<file path="src/rtl/pacing_pkg.sv">
// pacing_pkg: shared defaults and queue entry type for the pacing scheduler.
package pacing_pkg;
  localparam int N_EVT_DEF = 1;
  localparam int N_PER_DEF = 2;
  localparam int TS_W_DEF = 32;
  localparam int PERIOD_W = 32;
  typedef struct packed {
    logic [N_EVT_DEF+N_PER_DEF-1:0] mask;
    logic [TS_W_DEF-1:0]            ts;
  } sched_entry_t;
endpackage

</file>
<file path="src/rtl/pacing_fifo.sv">
// pacing_fifo: DEPTH-entry FIFO of pacing entries with occupancy-count full/empty.
module pacing_fifo import pacing_pkg::*; #(
  parameter int  DEPTH   = 4,
  parameter type entry_t = sched_entry_t
) (
  input  logic   clk,
  input  logic   rst,
  input  logic   en,
  input  logic   push,
  input  logic   pop,
  input  entry_t wdata,
  output entry_t rdata,
  output logic   push_ok,
  output logic   pop_ok
);
  localparam int AW = $clog2(DEPTH);
  logic [AW-1:0] wr_q, wr_d, rd_q, rd_d;
  logic [AW:0]   cnt_q, cnt_d;
  logic          full, empty;
  entry_t        mem_q [DEPTH];
  always_comb begin
    full    = cnt_q == (AW+1)'(DEPTH);
    empty   = cnt_q == '0;
    pop_ok  = en && pop && !empty;
    // a full queue still accepts when the head leaves in the same cycle
    push_ok = en && push && (!full || pop_ok);
    wr_d    = wr_q + AW'(push_ok);
    rd_d    = rd_q + AW'(pop_ok);
    cnt_d   = cnt_q + (AW+1)'(push_ok) - (AW+1)'(pop_ok);
    rdata   = mem_q[rd_q];
  end
  always_ff @(posedge clk) begin
    if (rst) begin
      wr_q  <= '0;
      rd_q  <= '0;
      cnt_q <= '0;
    end else begin
      wr_q  <= wr_d;
      rd_q  <= rd_d;
      cnt_q <= cnt_d;
    end
    if (push_ok && !rst) mem_q[wr_q] <= wdata;
  end
endmodule

</file>
<file path="src/rtl/pacing_scheduler.sv">
// pacing_scheduler: merges input strobes and periodic deadlines into queued, timestamped pacing masks.
// Optional PACING_SCHED_DROP_CNT_EN adds a saturating drop_cnt output.
module pacing_scheduler import pacing_pkg::*; #(
  parameter int                          N_EVT   = N_EVT_DEF,
  parameter int                          N_PER   = N_PER_DEF,
  parameter logic [N_PER*PERIOD_W-1:0]   PERIODS = {32'd500, 32'd100},
  parameter int                          DEPTH   = 4,
  parameter int                          TS_W    = TS_W_DEF
) (
  input  logic                   clk,
  input  logic                   rst,
  input  logic                   en,
  input  logic [N_EVT-1:0]       new_input,
  input  logic                   eval_ready,
  output logic [N_EVT+N_PER-1:0] pacing,
  output logic                   pacing_valid,
  output logic [TS_W-1:0]        pacing_ts,
  output logic                   q_push,
  output logic                   q_push_valid,
  output logic                   q_pop,
`ifdef PACING_SCHED_DROP_CNT_EN
  output logic [15:0]            drop_cnt,
`endif
  output logic                   q_pop_valid
);
  localparam int M = N_EVT + N_PER;
  typedef struct packed {
    logic [M-1:0]    mask;
    logic [TS_W-1:0] ts;
  } entry_t;
  logic [TS_W-1:0]     ts_q, ts_d, pacing_ts_q, pacing_ts_d;
  logic [PERIOD_W-1:0] cd_q [N_PER];
  logic [PERIOD_W-1:0] cd_d [N_PER];
  logic [N_PER-1:0]    fire;
  logic [M-1:0]        mask, pacing_q, pacing_d;
  logic                pv_q, pv_d, qpush_q, qpush_d, qpushv_q, qpushv_d, qpop_q, qpop_d;
  logic                push_ok, pop_ok;
  entry_t              wdata, head;
  pacing_fifo #(.DEPTH(DEPTH), .entry_t(entry_t)) u_fifo (
    .clk    (clk),
    .rst    (rst),
    .en     (en),
    .push   (|mask),
    .pop    (eval_ready),
    .wdata  (wdata),
    .rdata  (head),
    .push_ok(push_ok),
    .pop_ok (pop_ok)
  );
  always_comb begin
    for (int j = 0; j < N_PER; j++) begin
      fire[j] = cd_q[j] == '0;
      cd_d[j] = !en ? cd_q[j] : fire[j] ? PERIODS[j*PERIOD_W +: PERIOD_W] - PERIOD_W'(1) : cd_q[j] - PERIOD_W'(1);
    end
    mask        = en ? {fire, new_input} : '0;
    wdata       = {mask, ts_q};
    ts_d        = en ? ts_q + TS_W'(1) : ts_q;
    pacing_d    = pop_ok ? head.mask : pacing_q;
    pacing_ts_d = pop_ok ? head.ts : pacing_ts_q;
    pv_d        = en ? pop_ok : pv_q;
    qpush_d     = en ? |mask : qpush_q;
    qpushv_d    = en ? push_ok : qpushv_q;
    qpop_d      = en ? pop_ok : qpop_q;
  end
  always_ff @(posedge clk) begin
    if (rst) begin
      ts_q        <= '0;
      pacing_q    <= '0;
      pacing_ts_q <= '0;
      pv_q        <= 1'b0;
      qpush_q     <= 1'b0;
      qpushv_q    <= 1'b0;
      qpop_q      <= 1'b0;
      for (int j = 0; j < N_PER; j++) cd_q[j] <= PERIODS[j*PERIOD_W +: PERIOD_W] - PERIOD_W'(1);
    end else begin
      ts_q        <= ts_d;
      pacing_q    <= pacing_d;
      pacing_ts_q <= pacing_ts_d;
      pv_q        <= pv_d;
      qpush_q     <= qpush_d;
      qpushv_q    <= qpushv_d;
      qpop_q      <= qpop_d;
      for (int j = 0; j < N_PER; j++) cd_q[j] <= cd_d[j];
    end
  end
`ifdef PACING_SCHED_DROP_CNT_EN
  logic [15:0] drop_q, drop_d;
  always_comb drop_d = (|mask && !push_ok && drop_q != 16'hFFFF) ? drop_q + 16'd1 : drop_q;
  always_ff @(posedge clk) drop_q <= rst ? 16'd0 : drop_d;
  assign drop_cnt = drop_q;
`endif
  // strobes are qualified by en so a disabled cycle never shows activity
  assign pacing       = pacing_q;
  assign pacing_ts    = pacing_ts_q;
  assign pacing_valid = pv_q && en;
  assign q_push       = qpush_q && en;
  assign q_push_valid = qpushv_q && en;
  assign q_pop        = qpop_q && en;
  assign q_pop_valid  = q_pop;
endmodule

</file>
<file path="config.mk">
export PLATFORM = asap7
export DESIGN_NAME = pacing_scheduler
export DESIGN_NICKNAME = d
export VERILOG_FILES = /design/src/rtl/pacing_pkg.sv /design/src/rtl/pacing_fifo.sv /design/src/rtl/pacing_scheduler.sv
export SDC_FILE = /design/constraint.sdc
export NUM_CORES = 1
export LEC_CHECK = 0
export BUFFER_PORTS_ARGS = -buffer_cell BUFx2_ASAP7_75t_R
export CAP_MARGIN = 20
export CELL_PAD_IN_SITES_DETAIL_PLACEMENT = 0
export CELL_PAD_IN_SITES_GLOBAL_PLACEMENT = 1
export CORE_UTILIZATION = 40
export CORNER = BC
export CTS_CLUSTER_SIZE = 16
export DETAILED_ROUTE_END_ITERATION = 12
export PLACE_DENSITY = 0.74
export SETUP_SLACK_MARGIN = 5.0
export SYNTH_ARGS = -nofsm -noshare
export SYNTH_HDL_FRONTEND = slang
export SYNTH_SLANG_ARGS = --single-unit
export TNS_END_PERCENT = 30
</file>
<file path="constraint.sdc">
# times in ps, capacitances in fF
create_clock -name clk -period 350 [get_ports clk]
set_input_delay 35 -clock clk [delete_from_list [all_inputs] [get_ports clk]]
set_output_delay 35 -clock clk [all_outputs]
set_load 0.5 [all_outputs]
</file>
Word level (Yosys, flattened, before mapping)
Memories as Yosys holds them, arrays and structs flattened. A register that Yosys moved wholly into a read port is not among the register bits. Cells that the tools add are included.

Divide/modulo/power cells: 0. Equality and inequality tests: 1. Magnitude comparators: 0. Bitwise operators: 2. Muxes and demuxes: 12. Multipliers: 0. Reductions and logical operators: 16. Shift-type cells: 0. Add/subtract/negate cells: 7.

Operator list (count): 32-bit two-way mux (6); 32-bit logical NOT (2); 32-bit by 1-bit subtractor with 32-bit output (second input constant) (2); 32-bit by 1-bit adder with 32-bit output (second input constant) (1); 1-bit logical AND (8); 1-bit two-way mux (5); 2-bit by 1-bit adder with 2-bit output (2); 3-bit by 1-bit adder with 3-bit output (1); 3-bit == test (second input constant) (1); 1-bit logical NOT (3); 3-bit logical NOT (1); 3-bit two-way mux (1); 3-bit OR reduction (1); 3-bit by 1-bit subtractor with 3-bit output (1); 1-bit OR (2); 1-bit logical OR (1).

Memory bits (writable): 204. Word-level logic and storage cells: 47. Input bits: 5. Bits in read-only memories: 0. Memories: 2. Bits in latches: 0. Register bits: 42. Output and inout port bits: 40.

Memory list: u_fifo.mem_q (words 4, bits a word 35, rd ports 1, clocked after memory_dff 1, wr ports 1, line pacing_fifo.sv:20) `entry_t mem_q [DEPTH];`; cd_q (words 2, bits a word 32, rd ports 2, clocked after memory_dff 0, wr ports 2, line pacing_scheduler.sv:32) `logic [PERIOD_W-1:0] cd_q [N_PER];`.

Logic depth before layout (Yosys ltp)
Gate-level depths: netlist (run 1).

Depth in word-level cells: 8. Depth in mapped cells: 12. Depth with buffers taken out: 9.

Cells and area by module
A second synthesis (run 1) with hierarchy kept.

Cell total of the unflattened synthesis: 1520. Area, all modules: 193.447 um^2.

Modules (own cells, without submodules): pacing_fifo (sequential area each 42.865 um^2, cells an instance 820, area each 101.710 um^2, times used 1); pacing_scheduler (sequential area each 39.074 um^2, cells an instance 700, area each 91.737 um^2, times used 1).

Worst setup path after synthesis (run 1)
No wires, ideal clock.

Path kind: register -> register. From: mem cd_q[1][8] (netlist: cd_q[0][40]). To: reg u_fifo.cnt_q[2]. Period minus slack after synthesis: 306.5 ps. Data required time: 335.0 ps. Setup slack: 43.5 ps. Library setup time: 15.0 ps. Arrival time: 291.5 ps. Cell stages (with the launch flop): 12. Path buffers: 2. Path through: DFFHQNx1 AND4x1 AND3x2 AND3x4 OA31x2 BUFx12f BUFx12f AND2x2 FAx1 XNOR2x2 XNOR2x2 AND2x2.

RTL lines: from (decl) (line pacing_scheduler.sv:32); to (signal assigned) (line pacing_fifo.sv:40) `cnt_q <= cnt_d;`; to (decl) (line pacing_fifo.sv:18) `logic [AW:0] cnt_q, cnt_d;`.

==> run metrics, run 1 <==
Synth Instances 1422; syn avg cell area 0.135 µm²; post-synthesis sequential area ratio 0.428; number of global-route vias before repair 10.6k; first-pass GRT wire length 5470 µm; top post-synthesis cells by area DFFHQNx1 (43%), AOI21x1 (8.8%), AND3x1 (8.5%); post_cts resized 0; Max Root-Sink Buffers 3; largest net degree at the start of global routing 65; Core ar. 471 µm²; Crit path arrival time roughly 350 ps; Final Hold Fails 0; total global routing overflow 0; vias after detailed routing 11.7k; Final Cycle Share 0.832; Top-Level Pins 45; CP max FO 8; Synth Register Bits 281; share of cells above drive strength 1 0.278; Static Leak 129 nW; ys flop type DFFHQNx1; slew margin rel. 0.441; GR Layer Usage M2 0.181; total global-route track usage 0.0729; leading area contributor after synthesis DFFHQNx1; Final WS setup 58.6 ps; synth cell count leaders DFFHQNx1 (281), AND3x1 (186), AOI21x1 (145); ANT cells 0; pwr dens 18200 nW/µm²; # DRC 0; Hold WC Path Type primary input to register; Reg clk slew, reported paths 15 ps; setup violators final 0; library cells used by synthesis 34; insertion delay to the later sink of the worst-skew pair 70 ps; setup clock skew after layout 8.59 ps; GP Congestion 0.532; nets 1404; Reg-to-Reg Start cd_q[0][0]$_SDFFE_PP1P_; Tmin final just under 300 ps; WS Path Type register to register; number of buffers created by CTS 21; Ys Warns 1; final setup TNS 0 ps; M4 usage 0.0134; via-per-instance ratio 7.45; depth of the CTS H-tree 1; async set or reset register ratio after synthesis 0; Initial Utilization 0.406; DP Wirelength around 2100 µm; worst slew pin tran between 150 and 200 ps; Critical Path Source Type register; final core utilization 0.421; drt wl/cell 2.21 µm; Rows 80; die area 570 µm²; CTS tree done; Placement Setup Slack ~47 ps; WL final 3460 µm; clock sinks 281; drt first-iter violations 244; peak supply drop 0.00884 V; I/O Buffers 44; clk root buf BUFx8; area grow syn2layout 3.63%; die height between 20 and 25 µm; Yosys top cell area share 0.428; Die X 23.9 µm; CP Data Required Time 407 ps; critical path endpoint category register; Tot Pwr approximately 0.0036 W; cell with the most instances after synthesis DFFHQNx1; Setup crit start cd_q[0][0]$_SDFFE_PP1P_; Cell Area, Synth 191 µm²; syn_nets roughly 1.4k; RSZ-0062 raised after global routing false; GR Util M3 0.149; min-delay src rst; Slew Limit Fails 0; Most Crowded Layer GR M2; Max-Cap Viols 0; status complete, no violations; Antenna Nets Post-Route 0; first-pass iteration count of the detailed router 4; fmax roughly 3400 MHz
==> placed cells by master, fill, tap and decap left out <==
cell	n
AND3x1	186
AND5x2	1
INVx2	1
OR5x1	6
OR3x1	69
OA31x2	2
OR4x1	9
AO21x1	7
NAND2x1	129
XNOR2x2	38
OA21x2	60
OA211x2	72
AOI21x1	145
AND2x2	70
AND5x1	7
AND3x2	1
FAx1	1
AND3x4	2
BUFx6f	5
AND2x4	2
AND4x1	27
OAI21x1	7
BUFx8	3
NAND2x2	3
NOR2x1	21
BUFx2	54
OAI22x1	1
NAND3x1	3
OR2x2	7
DFFHQNx1	280
AND4x2	1
AO31x2	1
BUFx3	23
INVx1	117
INVx6	1
DFFHQNx3	1
XOR2x2	24
BUFx16f	18
==> metrics by stage <==
stage	hold WS (ps)	instance area, µm²	std cells
2_1_floorplan	35.2	191	1422
3_3_place_gp	35.9	191	1533
3_5_place_dp	36.1	191	1533
4_1_cts	3.06	198	1565
5_1_grt	5.32	198	1565
6_report	7.13	198	1565
==> power by group <==
| group | switching (W) | internal [W] |
|---|---|---|
| clock | 0.000441 | 0.000539 |
| sequential | 0.000218 | 0.00168 |
| combinational | 0.000321 | 0.000404 |
==> metal layers <==
| layer | part of all wire | wire length, µm |
|---|---|---|
| M6 | 0 | 0 |
| M4 | 0.073 | 252 |
| M7 | 0 | 0 |
| M5 | 0.016 | 56 |
| M3 | 0.48 | 1660 |
| M2 | 0.43 | 1490 |
==> worst paths after layout <==
| check | to | slack (ps) | cells after the start |
|---|---|---|---|
| worst max-delay path | u_fifo.cnt_q[2]$_SDFF_PP0_ | 59 | 9 |
| worst min-delay path | u_fifo.cnt_q[1]$_SDFF_PP0_ | 7 | 3 |
| worst max register to register | u_fifo.cnt_q[2]$_SDFF_PP0_ | 59 | 9 |
| worst min register to register | u_fifo.mem_q[2][10]$_DFFE_PP_ | 36 | 1 |
==> worst max-delay path: stages (launching register included) <==
cell	delay [ps]
DFFHQNx1	50
AND3x1	28
AND4x1	44
AND3x4	31
OA31x2	29
AND2x2	19
FAx1	14
XNOR2x2	25
XNOR2x2	20
AND2x2	14
==> state kept, by name, indices dropped and copies added (netlist names) <==
signal	cells
cd_q	64
qpushv_q	1
u_fifo.wr_q	2
ts_q	32
pacing	3
pacing_ts	32
qpop_q	1
u_fifo.rd_q	2
u_fifo.mem_q	140
u_fifo.cnt_q	3
qpush_q	1
==> cell type report <==
type                    instances  area (µm²)
clock buffers                  29        6.88
clock inverters                 1       0.117
fillers                      2273         273
inverters                     118        5.18
multi-input cells             902        93.3
flip-flops and latches        281        82.0
well taps                     160        4.67
repair buffers                 74        6.09
==> cells by family after synthesis <==
group / share of synthesized area
adders and majority gates: 0.00107
and+or+nand+nor: 0.259
buffers and inverters: 0.0838
AOI/OAI and AO/OA: 0.176
xor gates and xnor gates: 0.0520
DFF: 0.428
==> what timing repair did <==
action                     4_1_cts  5_1_grt
hold buffers                     2        0
setup endpoints to repair        0        0
setup buffers                    0        0
hold endpoints to repair         8        0
Note: power is estimated with default switching activity, not from simulation.
==> run 2: changes to the inputs <==
--- a/config.mk
+++ b/config.mk
@@ -13,7 +13,7 @@
 export CORNER = BC
 export CTS_CLUSTER_SIZE = 16
 export DETAILED_ROUTE_END_ITERATION = 12
-export PLACE_DENSITY = 0.74
+export PLACE_DENSITY = 0.76
 export SETUP_SLACK_MARGIN = 5.0
 export SYNTH_ARGS = -nofsm -noshare
 export SYNTH_HDL_FRONTEND = slang
==> constraint.sdc (replaced) <==
# times in ps, capacitances in fF
create_clock -name clk -period 260 [get_ports clk]
set_input_delay 26 -clock clk [delete_from_list [all_inputs] [get_ports clk]]
set_output_delay 26 -clock clk [all_outputs]
set_load 0.5 [all_outputs]
==> run 2 against run 1 <==
Effect of this change: design area increased by 4.6%; maximum frequency increased by 18%; global-route usage increased by 0.45 points; critical path depth unchanged; die area unchanged; combinational power increased by 38%; critical endpoint unchanged; non-clock buffer count increased by 87; count of clock-buffer cells in the layout increased by 1.
==> run metrics, run 2 (synthesis results as in run 1) <==
CP peak stage delay 45 ps (-5 ps); vias after detailed routing 12.3k (+5.4%); peak supply drop 0.0102 V (+15%); fmax 4060 MHz (+18%); Reg area 82.0 µm² (unchanged); GP Congestion 0.550 (+3.2%); postcts setup bufs 0 (unchanged); Max Root-Sink Buffers 3 (unchanged); Biggest register u_fifo.mem_q; Die X 23.9 µm (unchanged); Max-Cap Viols 0 (unchanged); share of cells above drive strength 1 0.322 (+0.0444); total global-route track usage 0.0774 (+0.00445); worst slew pin tran 145 ps (-34.0 ps); r2r setup slk 14 ps (-45 ps); I/O Buffers 44 (unchanged); nets 1491 (+6.2%); Largest regs u_fifo.mem_q: 140 flops, cd_q: 64 flops; Top-Level Pins 45 (unchanged); Slew Limit Fails 0 (unchanged); total global routing overflow 0 (unchanged); status complete, no violations; footprint of the multi-input gates 93.5 µm² (+0.20%); Antenna Nets Post-Route 0 (unchanged); clk root buf BUFx8; clock sinks 281 (unchanged); first-pass GRT wire length 5750 µm (+5.2%); CP max FO 6 (-2); die height 23.9 µm (unchanged); Fill cells 2326 (+2.3%); cell area after layout 207 µm² (+4.6%); DP Wirelength 2340 µm (+9.3%); via-per-instance ratio 7.43 (-0.23%); most common cell after layout, fill and taps aside DFFHQNx1; Rows 80 (unchanged); # DRC 0 (unchanged); final core utilization 0.440 (+0.0193); critical path endpoint category register; worst-path cell chain AND4x2, AND3x4, AND3x4, OA31x2, AND2x4, FAx1, XNOR2x2, XNOR2x2, AND2x2; setup violators final 0 (unchanged); Placed Area 200 µm² (+4.4%); CP max stage cell DFFHQNx1; largest net degree at the start of global routing 67 (+3.1%); Crit path arrival time 307 ps (-41 ps); RSZ-0062 raised after global routing false; Final WS setup 13.6 ps (-45.0 ps); number of buffers created by CTS 21 (unchanged); area grow syn2layout 8.38%; CTS tree done; Reg clk slew, reported paths 11 ps (-4 ps); die area 570 µm² (unchanged); depth of the CTS H-tree 1 (unchanged); insertion delay to the later sink of the worst-skew pair 70 ps (about the same); CP Data Required Time 320 ps (-86 ps); WS Path Type register to register; most frequent cells in the layout DFFHQNx1 (280), AND3x1 (185), AOI21x1 (145), NAND2x1 (129), INVx1 (117); setup clock skew after layout 7.59 ps (-0.999 ps); Final Hold Fails 0 (unchanged); Critical Path Source Type register; pwr dens 23600 nW/µm² (+30%); Core ar. 471 µm² (unchanged); Static Leak 143 nW (+11%); Tmin final 246 ps (-45.0 ps); max reg flops 140 (unchanged); Tot Pwr 0.00490 W (+36%); Initial Utilization 0.406 (unchanged); Final Cycle Share 0.948 (+0.115); ANT cells 0 (unchanged); Hold WC Path Type primary input to register; Placement Setup Slack 9.17 ps (-37.5 ps); WL final 3660 µm (+5.8%); drt first-iter violations 251 (+2.9%); first-pass iteration count of the detailed router 3 (-1); drt wl/cell 2.21 µm (about the same); number of global-route vias before repair 11.2k (+5.6%); slew margin rel. 0.548 (+0.106)
run 2: changes by cell type in the layout (fill, tap and decap cells not counted), sizes merged:
cell,change
BUF,+88
INV,+1
run 2: worst paths after layout:
check | startpoint | end | depth (start not counted)
setup / recovery | cd_q[0][42]$_SDFFE_PP0P_ | u_fifo.cnt_q[2]$_SDFF_PP0_ | 9
hold / removal | eval_ready | u_fifo.rd_q[0]$_SDFF_PP0_ | 4
setup reg to reg | cd_q[0][42]$_SDFFE_PP0P_ | u_fifo.cnt_q[2]$_SDFF_PP0_ | 9
hold reg to reg | u_fifo.mem_q[2][30]$_DFFE_PP_ | u_fifo.mem_q[2][30]$_DFFE_PP_ | 1
run 2: metal layers:
layer	global-route usage	routed length, µm
M2	0.192	1560
M3	0.158	1790
M4	0.0137	243
M5	0.0114	70
M6	0	0
M7	0	0
run 2: timing repair:
action / in CTS / in global routing
endpoints found under the setup margin: 0 / 19
hold endpoints to repair: 14 / 0
resized for setup: 0 / 1
hold buffers: 7 / 0
run 2: worst max-delay path: cells and delay by family (launching register included):
| family | cells | cell delay [ps] |
|---|---|---|
| AND/OR/NAND/NOR | 5 | 112 |
| adder cells (fa/ha/maj) | 1 | 13 |
| XOR/XNOR | 2 | 44 |
| flip-flops | 1 | 45 |
| AO/OA/AOI/OAI | 1 | 23 |
run 2: metrics by stage:
stage | cells | TNS, ps | hold WS (ps)
floorplan | 1422 | -54.4 | 30.8
global placement | 1615 | 0 | 35.9
detailed placement | 1615 | 0 | 36.2
CTS | 1654 | 0 | 7.48
global route | 1654 | 0 | 7.63
finish | 1654 | 0 | 9.21
run 2: area by class of cell:
cell class / count / share of cell area
multi-input cells: 902 / 0.451
flip-flops and latches: 281 / 0.395
repair buffers: 161 / 0.0712
clock buffers: 30 / 0.0335
inverters: 118 / 0.0250
well taps: 160 / 0.0225
clock inverters: 2 / 0.00127
run 2: power breakdown:
part	leakage [nW]	switching [W]	total, W	internal, W
Clock	6.95	0.000610	0.00135	0.000737
Combinational	93.9	0.000441	0.000999	0.000558
Sequential	42.6	0.000288	0.00255	0.00227
Total	143	0.00134	0.00490	0.00356
